===== src/rtl/rf_pkg.sv =====
// Shared sizes and types for the register file writeback path.
package rf_pkg;
    localparam int XLEN  = 64;
    localparam int NREGS = 32;
    localparam int AW    = $clog2(NREGS);

    typedef logic [AW-1:0]   reg_addr_t;
    typedef logic [XLEN-1:0] reg_data_t;
endpackage


===== src/rtl/rr_arb2.sv =====
// Two-way round-robin arbiter; the pointer remembers who won the last accepted grant.
module rr_arb2 (
    input  logic       clk,
    input  logic       rst_n,
    input  logic [1:0] req,
    input  logic       accept,
    output logic [1:0] gnt
);
    // last_gnt1=1 means requester 1 won last, so requester 0 is favoured
    logic last_gnt1;

    always_comb begin
        gnt = req;
        if (req == 2'b11) begin
            gnt = last_gnt1 ? 2'b01 : 2'b10;
        end
    end

    always_ff @(posedge clk or negedge rst_n) begin
        if (!rst_n) begin
            last_gnt1 <= 1'b1;
        end else if (accept) begin
            last_gnt1 <= gnt[1];
        end
    end
endmodule


===== src/rtl/regfile_wb_ctrl.sv =====
// Shares one register file write port between ALU and load writebacks and
// tracks pending writers per register.
module regfile_wb_ctrl
    import rf_pkg::*;
#(
    parameter int XLEN  = rf_pkg::XLEN,
    parameter int NREGS = rf_pkg::NREGS,
    localparam int AW   = $clog2(NREGS)
) (
    input  logic             clk,
    input  logic             rst_n,
    input  logic             req0_valid,
    input  logic [AW-1:0]    req0_addr,
    input  logic [XLEN-1:0]  req0_data,
    output logic             req0_ready,
    input  logic             req1_valid,
    input  logic [AW-1:0]    req1_addr,
    input  logic [XLEN-1:0]  req1_data,
    output logic             req1_ready,
    input  logic             issue_valid,
    input  logic [AW-1:0]    issue_addr,
    output logic             we,
    output logic [AW-1:0]    wa,
    output logic [XLEN-1:0]  wd,
    output logic [NREGS-1:0] busy
);
    // Handshake: reqN transfers on a rising edge where reqN_valid && reqN_ready;
    // ready depends only on the valids and the arbiter pointer, and is 0 in reset.
    logic [1:0]       gnt;
    logic             xfer;
    logic [AW-1:0]    sel_addr;
    logic [XLEN-1:0]  sel_data;
    logic [NREGS-1:0] set_mask;
    logic [NREGS-1:0] clr_mask;

    rr_arb2 u_arb (
        .clk    (clk),
        .rst_n  (rst_n),
        .req    ({req1_valid, req0_valid} & {2{rst_n}}),
        .accept (xfer),
        .gnt    (gnt)
    );

    assign req0_ready = gnt[0];
    assign req1_ready = gnt[1];
    assign xfer       = |gnt;
    assign sel_addr   = gnt[1] ? req1_addr : req0_addr;
    assign sel_data   = gnt[1] ? req1_data : req0_data;

    // Set is applied after clear so a same-cycle issue to k keeps busy[k] high.
    always_comb begin
        set_mask = '0;
        clr_mask = '0;
        if (issue_valid && issue_addr != '0) begin
            set_mask = NREGS'(1) << issue_addr;
        end
        if (xfer) begin
            clr_mask = NREGS'(1) << sel_addr;
        end
    end

    always_ff @(posedge clk or negedge rst_n) begin
        if (!rst_n) begin
            we   <= 1'b0;
            wa   <= '0;
            wd   <= '0;
            busy <= '0;
        end else begin
            we   <= xfer && (sel_addr != '0);
            busy <= (busy & ~clr_mask) | set_mask;
            if (xfer && sel_addr != '0) begin
                wa <= sel_addr;
                wd <= sel_data;
            end
        end
    end
endmodule


===== config.mk =====
export PLATFORM = ihp-sg13g2
export DESIGN_NAME = regfile_wb_ctrl
export DESIGN_NICKNAME = d
export VERILOG_FILES = /design/src/rtl/rf_pkg.sv /design/src/rtl/rr_arb2.sv /design/src/rtl/regfile_wb_ctrl.sv
export SDC_FILE = /design/constraint.sdc
export NUM_CORES = 1
export LEC_CHECK = 0
export ABC_AREA = 1
export CELL_PAD_IN_SITES_DETAIL_PLACEMENT = 1
export CELL_PAD_IN_SITES_GLOBAL_PLACEMENT = 2
export CORE_UTILIZATION = 36
export CTS_BUF_LIST = sg13g2_buf_8
export DETAILED_ROUTE_END_ITERATION = 16
export DONT_BUFFER_PORTS = 1
export PLACE_DENSITY_LB_ADDON = 0.1
export SETUP_SLACK_MARGIN = 0.5
export SYNTH_ARGS = -nofsm -noshare
export SYNTH_HDL_FRONTEND = slang
export SYNTH_SLANG_ARGS = --single-unit

===== constraint.sdc =====
create_clock -name clk -period 1.15 [get_ports clk]
set_input_delay 0.115 -clock clk [delete_from_list [all_inputs] [get_ports clk]]
set_output_delay 0.115 -clock clk [all_outputs]
set_load 0.005 [all_outputs]

==> metrics, run 1 <==
Synth-to-Final Area Change 16.4%; max_cap viols 0; Iter 0 DRT Violations around 170; Yosys warnings 1; syn_nets roughly 750; placed cells approximately 650; Period minus WS final ~1.3 ns; CTS tree built; Final Cell Area between 10,000 and 15,000 sq um; simple-gate portion of the synthesized area 30.5%; placed wire-length estimate a little over 20 mm; CP Buf/Inv Count 5; Layout Nets 840; reg-to-reg setup timing slack -0.18 ns; number of detailed-route iterations in the first pass 4; worst reg2reg path depth 14; cell family with most CP delay simple AND/OR/NAND/NOR gates; placed cell area 10,600 sq um; Max stage delay on crit path around 0.19 ns; RSZ-0062 raised after global routing true; Seq cells post-synth between 100 and 150; clock sinks approximately 100; via count between 4,000 and 5,000; pins over their fanout limit 1; Fin Hold WS -0.00939 ns; DR WL/cell 37.6 um; register area share after synthesis ~50%; CTS H-Tree Depth 4; Routed Wire Length roughly 26 mm; clock slew at reported path FFs 0.03 ns; CP Capture Type flip-flop; fraction of layout cells with a size suffix above 1 between 30% and 40%; crit path max fanout 8; Final Hold Vio Count 8; DR WL Metal3 approximately 12 mm; initial antenna violation count 0; Starting Density between 30% and 40%; Mapped Area 10,300 sq um; Startpoint Class flip-flop; cell mode on critical path nand2_2; Via density just over 6; final setup vio count between 100 and 150; Leak Pwr 1030 nW; Well Taps 0; first-pass GRT wire length around 39 mm; Total GRT Usage about 8.4%; mux cell area share after synthesis approximately 11%; Worst-Margin Slew 0.352 ns; Hold Path Class input pin to async pin; grt total ovfl 0; number of global-route vias before repair around 4,800; critical setup path kind flip-flop to flip-flop; post-synthesis compound-gate area fraction roughly 1.3%; Slew HR a little under nine tenths; area of the multi-input gates approximately 4600 sq um; worst r2r src u_arb.last_gnt1; final core utilization a little over two fifths; commonest non-fill, non-tap cell in the layout nand2_2; XOR/XNOR Fraction of Synth Area 0%; top cell type's share of synthesized area 49.0%; power per cell area between 700 and 800 nW/um^2; Peak Freq roughly 0.75 GHz; wl on Metal2 about 14 mm; CTS root buf buf_8; # fillers 1,883; Tot Pwr ~9.3 mW; DIE AREA 41,700 sq um; synth top area cells dfrbpq_1 (49%), mux2_1 (11%), nand2_1 (10%), nand3_1 (10%), nand2_2 (8.0%); largest area contributor in the netlist dfrbpq_1; CP max-delay cell dfrbpq_2; Final WS setup -0.183 ns; clock tree buffer depth 2; reg2reg end wd[12]; Metal4 WL between 40 and 50 um; # IOs roughly 250; Unique masters post-synth 21; most frequent cells in the layout nand2_2 (115), nand3_1 (114), nand2_1 (105), dfrbpq_1 (102), mux2_1 (64); largest net degree at the start of global routing between 100 and 150; cts bufs inserted 17; sequential cell area 5050 sq um; status finished, violations left; Data required, critical path between 1 and 1.5 ns; antenna viol nets, final 0; IO Port Bufs 0; die span in y approximately 200 um; drt drc 0; largest family of logic cells by synthesized area simple AND/OR/NAND/NOR gates; Syn Area/Cell 17.0 sq um; Ant. Diodes 0; Die Wd approximately 200 um; Core Rows between 40 and 50; CP Cell Sequence inv_2 -> nand2_2 -> nand2_2 -> buf_2 -> nand2_2 -> nand2_2 -> nor2_2 -> nand4_1 -> buf_2 -> nand2_2 -> buf_8 -> buf_16 -> nand2_2 -> nand2_1; Post-Syn Instances roughly 610; core area 28,000 sq um; Final Skew around 0.0024 ns; failing checks hold timing, fanout limit, setup timing; Peak VDD IR ~7 mV; Worst Path Arrival ~1.5 ns; Clk Latency, worst-skew pair approximately 0.24 ns; Final Cycle Share 116%; Routability Congestion 0.571; Slew Limit Fails 0; final instance count without filler cells roughly 700
worst max-delay path by stage:
stage / startpoint / endpoint / depth (start not counted) / slack [ns]
6_report: u_arb.last_gnt1 / wd[12] / 14 / -0.18
5_1_grt: u_arb.last_gnt1 / wd[37] / 14 / -0.31
4_1_cts: u_arb.last_gnt1 / wd[29] / 14 / -0.19
3_5_place_dp: rst_n / wd[31] / 10 / -0.32
3_3_place_gp: rst_n / busy[18] / 11 / -0.25
2_1_floorplan: u_arb.last_gnt1 / wa[4] / 14 / -0.02
registers in the layout, indices dropped and copies added, names as in the netlist:
| signal | count |
|---|---|
| wd | 64 |
| u_arb.last_gnt1 | 1 |
| we | 1 |
| busy | 32 |
| wa | 5 |
cells by family after synthesis:
family          after synthesis
mux                          64
simple gates                361
compound gates               14
buf+inv                      64
flops                       103
per-layer routing:
| layer | up-vias | GRT usage [%] | share of wire (%) |
|---|---|---|---|
| Metal2 | 2025 | 20.9 | 55 |
| Metal5 | - | 0 | 0 |
| Metal3 | 14 | 13.5 | 45 |
| Metal4 | 0 | 0 | 0.16 |
| Metal1 | 2271 | - | - |
where the power goes:
part	internal (mW)	switching (mW)
clock	1.10	0.929
combinational	0.635	0.542
sequential	5.65	0.408
cell usage after synthesis:
cell type	count
nand3_1	114
buf_4	4
nor3_1	6
buf_8	2
a21o_1	1
nand2_2	76
dfrbpq_1	103
a21oi_1	1
nor4_1	4
nor2_1	12
nand4_1	1
buf_2	11
inv_2	1
buf_16	8
mux2_1	64
nand2_1	144
o21ai_1	12
nor2b_1	1
buf_1	20
nand2b_1	3
inv_1	18
cell type report:
class	instances	area share [%]
flip-flops and latches	103	42.1
repair buffers	112	14.3
multi-input cells	439	38.6
clock buffers	17	3.34
clock inverters	9	0.409
inverters	19	1.27
worst reg2reg max path, stage by stage, from the launching register on:
cell	delay (ns)
dfrbpq_2	0.19
inv_2	0.03
nand2_2	0.04
nand2_2	0.10
buf_2	0.11
nand2_2	0.03
nand2_2	0.05
nor2_2	0.07
nand4_1	0.11
buf_2	0.11
nand2_2	0.07
buf_8	0.13
buf_16	0.09
nand2_2	0.05
nand2_1	0.03
through the flow:
step	worst slack (ns)	TNS (ns)	hold slack, ns
6_report	-0.183	-15.17	-0.00939
5_1_grt	-0.307	-27.20	0.00148
4_1_cts	-0.186	-14.54	0.00687
3_5_place_dp	-0.322	-25.91	0.237
3_3_place_gp	-0.248	-20.53	0.237
2_1_floorplan	-0.0247	-1.64	0.212
repair_timing:
action	CTS	global route
setup buffers	11	10
hold endpoints to repair	13	4
setup endpoints to repair	105	105
gates resized for setup	58	65
hold buffers	2	1
pin swaps	8	15
No activity file was read; power rests on OpenSTA's default activity.
==> run 2, diff against run 1 <==
- CORE_UTILIZATION: 36 -> 40
- clock period: 1.15 -> 1.44 ns (I/O delays scaled with it)
==> run 2 against run 1 <==
  * The flow finishes with violations (fanout limit)
  * Worst hold slack improved by 0.021 ns
  * Sequential share of layout area fell by 1.4 points
  * Critical path depth did not move
  * Register-to-register slack improved by 0.27 ns
  * Power fell by 20%
==> metrics, run 2 (synthesized netlist as in run 1, its figures left out) <==
via count ~4,400; Routability Congestion about 0.63; DIE AREA approximately 38,000 sq um; number of global-route vias before repair 4,816; max FFs per register 64; switching part of the total around a fifth; cell mode on critical path buf_16; Clk Latency, worst-skew pair between 0.2 and 0.25 ns; CP Cell Sequence inv_2 -> nand2_2 -> nand2_2 -> buf_2 -> buf_8 -> buf_16 -> buf_16 -> buf_16 -> buf_16 -> buf_16 -> buf_2 -> mux2_1 -> nand3_1 -> nand2_2; reg-to-reg setup timing slack approximately 0.084 ns; placed cells roughly 650; number of detailed-route iterations in the first pass 4; Total GRT Usage 8.96%; Final Hold Vio Count 0; Peak VDD IR just over 10 mV; Ant. Diodes 0; reg2reg end wd[33]; Startpoint Class flip-flop; first-pass GRT wire length roughly 38 mm; clock slew at reported path FFs 0.03 ns; Worst Path Arrival 1.48 ns; DR WL Metal3 approximately 11 mm; final setup vio count 0; drt drc 0; sequential power share between 60% and 70%; cell family with most CP delay buffers and inverters; Leak Pwr between 800 and 900 nW; wl on Metal2 14.3 mm; critical setup path kind flip-flop to flip-flop; antenna viol nets, final 0; Routed Wire Length 25.9 mm; hold path startpoint issue_addr[4]; pins over their fanout limit 1; Regs by FF count wd x64, busy x32, wa x5; Slew HR between 80 and 90%; CP Capture Type flip-flop; RSZ-0062 raised after global routing true; P_int between 5 and 6 mW; Hold Path Class input pin to flip-flop; Clock Power Share between 20% and 30%; Fin Hold WS around 0.012 ns; Max stage delay on crit path 0.19 ns; most frequent cells in the layout nand2_2 (114), nand3_1 (114), nand2_1 (106), dfrbpq_1 (102), buf_1 (65); placed wire-length estimate between 20 and 25 mm; core area 25,400 sq um; Min-Delay Path Depth 2; Slew Limit Fails 0; CTS tree built; Data required, critical path approximately 1.6 ns; Layout Nets 860; clock tree buffer depth 2; Peak Freq 0.737 GHz; clock sinks 103; final core utilization 48.8%; WP depth 14; IO Port Bufs 0; fraction of layout cells with a size suffix above 1 30.3%; Synth-to-Final Area Change 20.4%; Core Rows between 40 and 50; die span in y around 200 um; placed cell area between 10,000 and 15,000 sq um; max_cap viols 0; Final Cycle Share 94.2%; power per cell area ~600 nW/um^2; largest net degree at the start of global routing approximately 110; crit path max fanout 7; CP max-delay cell dfrbpq_2; Final Cell Area between 10,000 and 15,000 sq um; cts bufs inserted 17; initial antenna violation count 0; worst hold path endpoint busy[22]; Combinational Power Share 13.3%; status finished, violations left; Starting Density 40.6%; Die Wd 195 um; Worst-Margin Slew 0.336 ns; # fillers 1,664; failing checks fanout limit; worst r2r src u_arb.last_gnt1; DR WL/cell 36.0 um; Via density ~6.1; final instance count without filler cells between 700 and 800; CP Buf/Inv Count 9; Biggest register wd; Final Skew ~0.0016 ns; Metal4 WL between 100 and 150 um; worst reg2reg path depth 14; Period minus WS final ~1.4 ns; Psw around 1.5 mW; Iter 0 DRT Violations between 150 and 200; CTS root buf buf_8; grt total ovfl 0; Well Taps 0; CTS H-Tree Depth 4; # IOs approximately 250
run 2: cell count changes in the layout (fill, tap and decap cells not counted), moves of 2 or more:
cell,change
buf_16,+8
buf_2,-8
buf_1,+20
buf_8,-2
buf_4,+3
run 2: how the worst max path moves through the flow:
stage	slack, ns	end	from
2_1_floorplan	0.27	wa[4]	u_arb.last_gnt1
3_3_place_gp	-0.05	wd[39]	rst_n
3_5_place_dp	-0.10	wd[40]	rst_n
4_1_cts	0.08	wd[27]	u_arb.last_gnt1
5_1_grt	-0.03	wd[50]	u_arb.last_gnt1
6_report	0.08	wd[33]	u_arb.last_gnt1
run 2: worst reg2reg max path: stages, from the launching register on:
cell	delay, ns
dfrbpq_2	0.19
inv_2	0.03
nand2_2	0.04
nand2_2	0.07
buf_2	0.09
buf_8	0.08
buf_16	0.08
buf_16	0.07
buf_16	0.07
buf_16	0.07
buf_16	0.07
buf_2	0.09
mux2_1	0.14
nand3_1	0.10
nand2_2	0.05
run 2: stage by stage:
| stage | setup WS (ns) | setup TNS (ns) | power, mW |
|---|---|---|---|
| 2_1_floorplan | 0.265 | 0 | 5.35 |
| 3_3_place_gp | -0.0460 | -1.26 | 5.66 |
| 3_5_place_dp | -0.103 | -4.01 | 5.69 |
| 4_1_cts | 0.0820 | 0 | 7.43 |
| 5_1_grt | -0.0278 | -0.433 | 7.75 |
| 6_report | 0.0836 | 0 | 7.44 |
run 2: layout make-up:
class / instances / area [sq um] / area share [%]
flip-flops and latches: 103 / 5050 / 40.7
clock buffers: 17 / 401 / 3.24
multi-input cells: 439 / 4610 / 37.2
clock inverters: 9 / 49.0 / 0.395
inverters: 19 / 154 / 1.24
repair buffers: 132 / 2130 / 17.2
run 2: repair_timing:
action,4_1_cts,5_1_grt
endpoints found under the setup margin,105,105
hold buffers,0,2
gates resized for setup,74,49
hold endpoints to repair,0,2
setup buffers,26,20
pin swaps,15,18
run 2: power groups by stage:
stage                     logic (mW)  registers [mW]  clock network, mW
after floorplan                0.623            4.72                  0
after global placement         0.768            4.89                  0
after detailed placement       0.797            4.89                  0
after CTS                      0.916            4.86               1.65
after global routing            1.10            4.89               1.76
final                          0.991            4.84               1.62
run 2: routing by layer:
layer / GRT usage [%] / part of all wire (%) / up-vias
Metal1: - / - / 2312
Metal2: 22.6 / 55 / 2045
Metal3: 14.2 / 44 / 32
Metal4: 0 / 0.44 / 0
Metal5: 0 / 0 / -
==> run 3, diff against run 2 <==
- ABC_AREA: 1 -> unset
- CORE_UTILIZATION: 40 -> 42
==> run 3 against run 2 <==
  * The flow still finishes with violations (fanout limit)
  * Sequential share of layout area up 6.1 points
  * Worst setup slack better by 0.15 ns
  * Flip-flop and latch count unchanged
  * Core utilization down 2.1 points
  * Largest cell class unchanged
  * First-iteration DRC count up 22%
  * Clock power about the same
  * Synthesized cell count down 28%
  * Global-route usage down 0.36 points
  * Largest power group unchanged
  * Register-to-register slack better by 0.15 ns
  * Cell count down 33%
  * Critical endpoint is now wd[44]
  * Power up 0.23%
  * Critical path depth down 6
==> metrics, run 3 <==
status finished, violations left; failing checks fanout limit; Seq cells post-synth around 100; Iter 0 DRT Violations between 150 and 200; final instance count without filler cells 483; placed cells between 400 and 500; # IOs ~250; Layout Nets around 620; Clk Latency, worst-skew pair roughly 0.24 ns; pins over their fanout limit 1; CTS H-Tree Depth 4; most frequent cell after synthesis mux2_1; IO Port Bufs 0; top cell type's share of synthesized area 51.3%; DR WL/cell 47.1 um; Die Wd roughly 190 um; Slew Limit Fails 0; CTS tree built; Psw 1.36 mW; antenna viol nets, final 0; drt drc 0; Peak VDD IR between 5 and 6 mV; Most used DFF post-synth dfrbpq_1; Hold Path Class input pin to async pin; Data required, critical path between 1.5 and 2 ns; initial antenna violation count 0; Max stage delay on crit path about 0.19 ns; power per cell area about 700 nW/um^2; register area share after synthesis 51.3%; Clock Power Share a little over a fifth; cell family with most CP delay buffers and inverters; Well Taps 0; CP Capture Type flip-flop; sequential power share about two thirds; Core Rows 40; fraction of layout cells with a size suffix above 1 between 10% and 20%; placed wire-length estimate 18.1 mm; number of global-route vias before repair 3,901; Period minus WS final roughly 1.2 ns; max_cap viols 0; Starting Density between 40% and 50%; final setup vio count 0; grt total ovfl 0; wl on Metal2 12.2 mm; clock tree buffer depth 2; Routed Wire Length approximately 23 mm; Yosys warnings 1; core area roughly 23,000 sq um; die span in y ~190 um; Peak Freq 0.828 GHz; clock slew at reported path FFs approximately 0.03 ns; largest net degree at the start of global routing about 110; Routability Congestion 0.625; DIE AREA 35,300 sq um; Startpoint Class flip-flop; synth top area cells dfrbpq_1 (51%), mux2_1 (28%), o21ai_1 (5.8%), buf_16 (4.2%), nand3_1 (1.9%); Regs by FF count wd x64, busy x32, wa x5; Worst-Margin Slew ~0.32 ns; Final Skew around 0.0075 ns; P_int 6.10 mW; CP max-delay cell and3_2; clock sinks around 100; Via density approximately 7.1; Metal4 WL 154 um; Ant. Diodes 0; Worst Path Arrival roughly 1.3 ns; CP Cell Sequence nand2b_2 -> and3_2 -> buf_8 -> buf_16 -> buf_8 -> buf_8 -> mux2_1 -> mux2_1; Unique masters post-synth 24; cts bufs inserted 17; Final Hold Vio Count 0; largest area contributor in the netlist dfrbpq_1; Mapped Area ~9800 sq um; max FFs per register between 60 and 70; Slew HR 87.4%; first-pass GRT wire length 33.1 mm; Syn Area/Cell ~23 sq um; DR WL Metal3 10.4 mm; commonest non-fill, non-tap cell in the layout mux2_1; final setup TNS 0 ns; Post-Syn Instances 436; post-cts hold buffer count 0; CP Buf/Inv Count 4; Total GRT Usage around 8.6%; critical setup path kind flip-flop to flip-flop; Leak Pwr 823 nW; Post-synth top cells mux2_1 (150), dfrbpq_1 (103), o21ai_1 (63); CTS root buf buf_8; Biggest register wd; cell mode on critical path buf_8; via count approximately 3,400; RSZ-0062 raised after global routing true; Synth-to-Final Area Change 9.75%; number of detailed-route iterations in the first pass 4; Combinational Power Share roughly an eighth; Final Cycle Share roughly 84%; most frequent cells in the layout mux2_1 (145), dfrbpq_1 (102), o21ai_1 (63), buf_8 (44), nand2_1 (22); crit path max fanout 8; switching part of the total between 10% and 20%; syn_nets 584
[run 3: cell types whose count changed after synthesis, sizes merged, moves of 5 or more]
| cell | delta |
|---|---|
| nor2b | +10 |
| buf | -12 |
| inv | -15 |
| a21o | +5 |
| nand3 | -93 |
| nor2 | -5 |
| nor3 | -6 |
| o21ai | +51 |
| nand2 | -198 |
| mux2 | +86 |
[run 3: final cells by class]
class	count	area, sq um
clock buffers	17	401
flip-flops and latches	103	5050
inverters	4	21.8
clock inverters	9	49.0
repair buffers	54	1200
multi-input cells	296	4070
fillers	1404	12300
[run 3: worst paths after layout]
kind	start	cells past startpoint	slack [ns]	endpoint
max in group asynchronous	rst_n	0	1.36	wd[42]
worst max-delay path	u_arb.last_gnt1	8	0.23	wd[44]
min in group clk	issue_valid	2	0.09	busy[19]
worst max register to register	u_arb.last_gnt1	8	0.23	wd[44]
worst min-delay path	rst_n	0	0.01	wd[26]
worst min register to register	busy[0]	1	0.28	busy[0]
[run 3: stage by stage]
step	cell area [sq um]	hold WS, ns	power [mW]	util (%)	setup slack [ns]
CTS	10600	0.0245	7.50	45.9	0.204
detailed placement	9550	0.286	5.77	41.4	0.00302
global placement	9550	0.284	5.75	41.4	0.0806
finish	10800	0.0133	7.46	46.7	0.233
floorplan	9860	0.241	5.55	-	0.349
global route	10800	0.00498	7.75	46.7	0.165
[run 3: timing repair]
action                                  CTS  global route
endpoints found under the setup margin  104           104
gates resized for setup                  61            18
setup buffers                            13             6
pin swaps                                17            36
[run 3: cell families (layout without fill, tap and decap cells)]
logic type             count (synthesis)  in the layout  share of synthesized area [%]
AOI/OAI and AO/OA                     69             69                           6.61
muxes                                150            150                           27.7
buffers and inverters                 37             84                           7.38
and+or+nand+nor                       77             77                           7.00
DFF                                  103            103                           51.3
[run 3: routing by layer]
layer / part of all wire (%) / global-route usage, %
Metal5: 0 / 0
Metal4: 0.68 / 0.101
Metal3: 46 / 14.0
Metal2: 54 / 21.1
[run 3: power groups by stage]
| stage | clock network (mW) | logic (mW) | registers [mW] |
|---|---|---|---|
| floorplan | 0 | 0.735 | 4.81 |
| global placement | 0 | 0.738 | 5.01 |
| detailed placement | 0 | 0.767 | 5.01 |
| CTS | 1.63 | 0.888 | 4.98 |
| global route | 1.72 | 1.00 | 5.02 |
| finish | 1.59 | 0.924 | 4.95 |
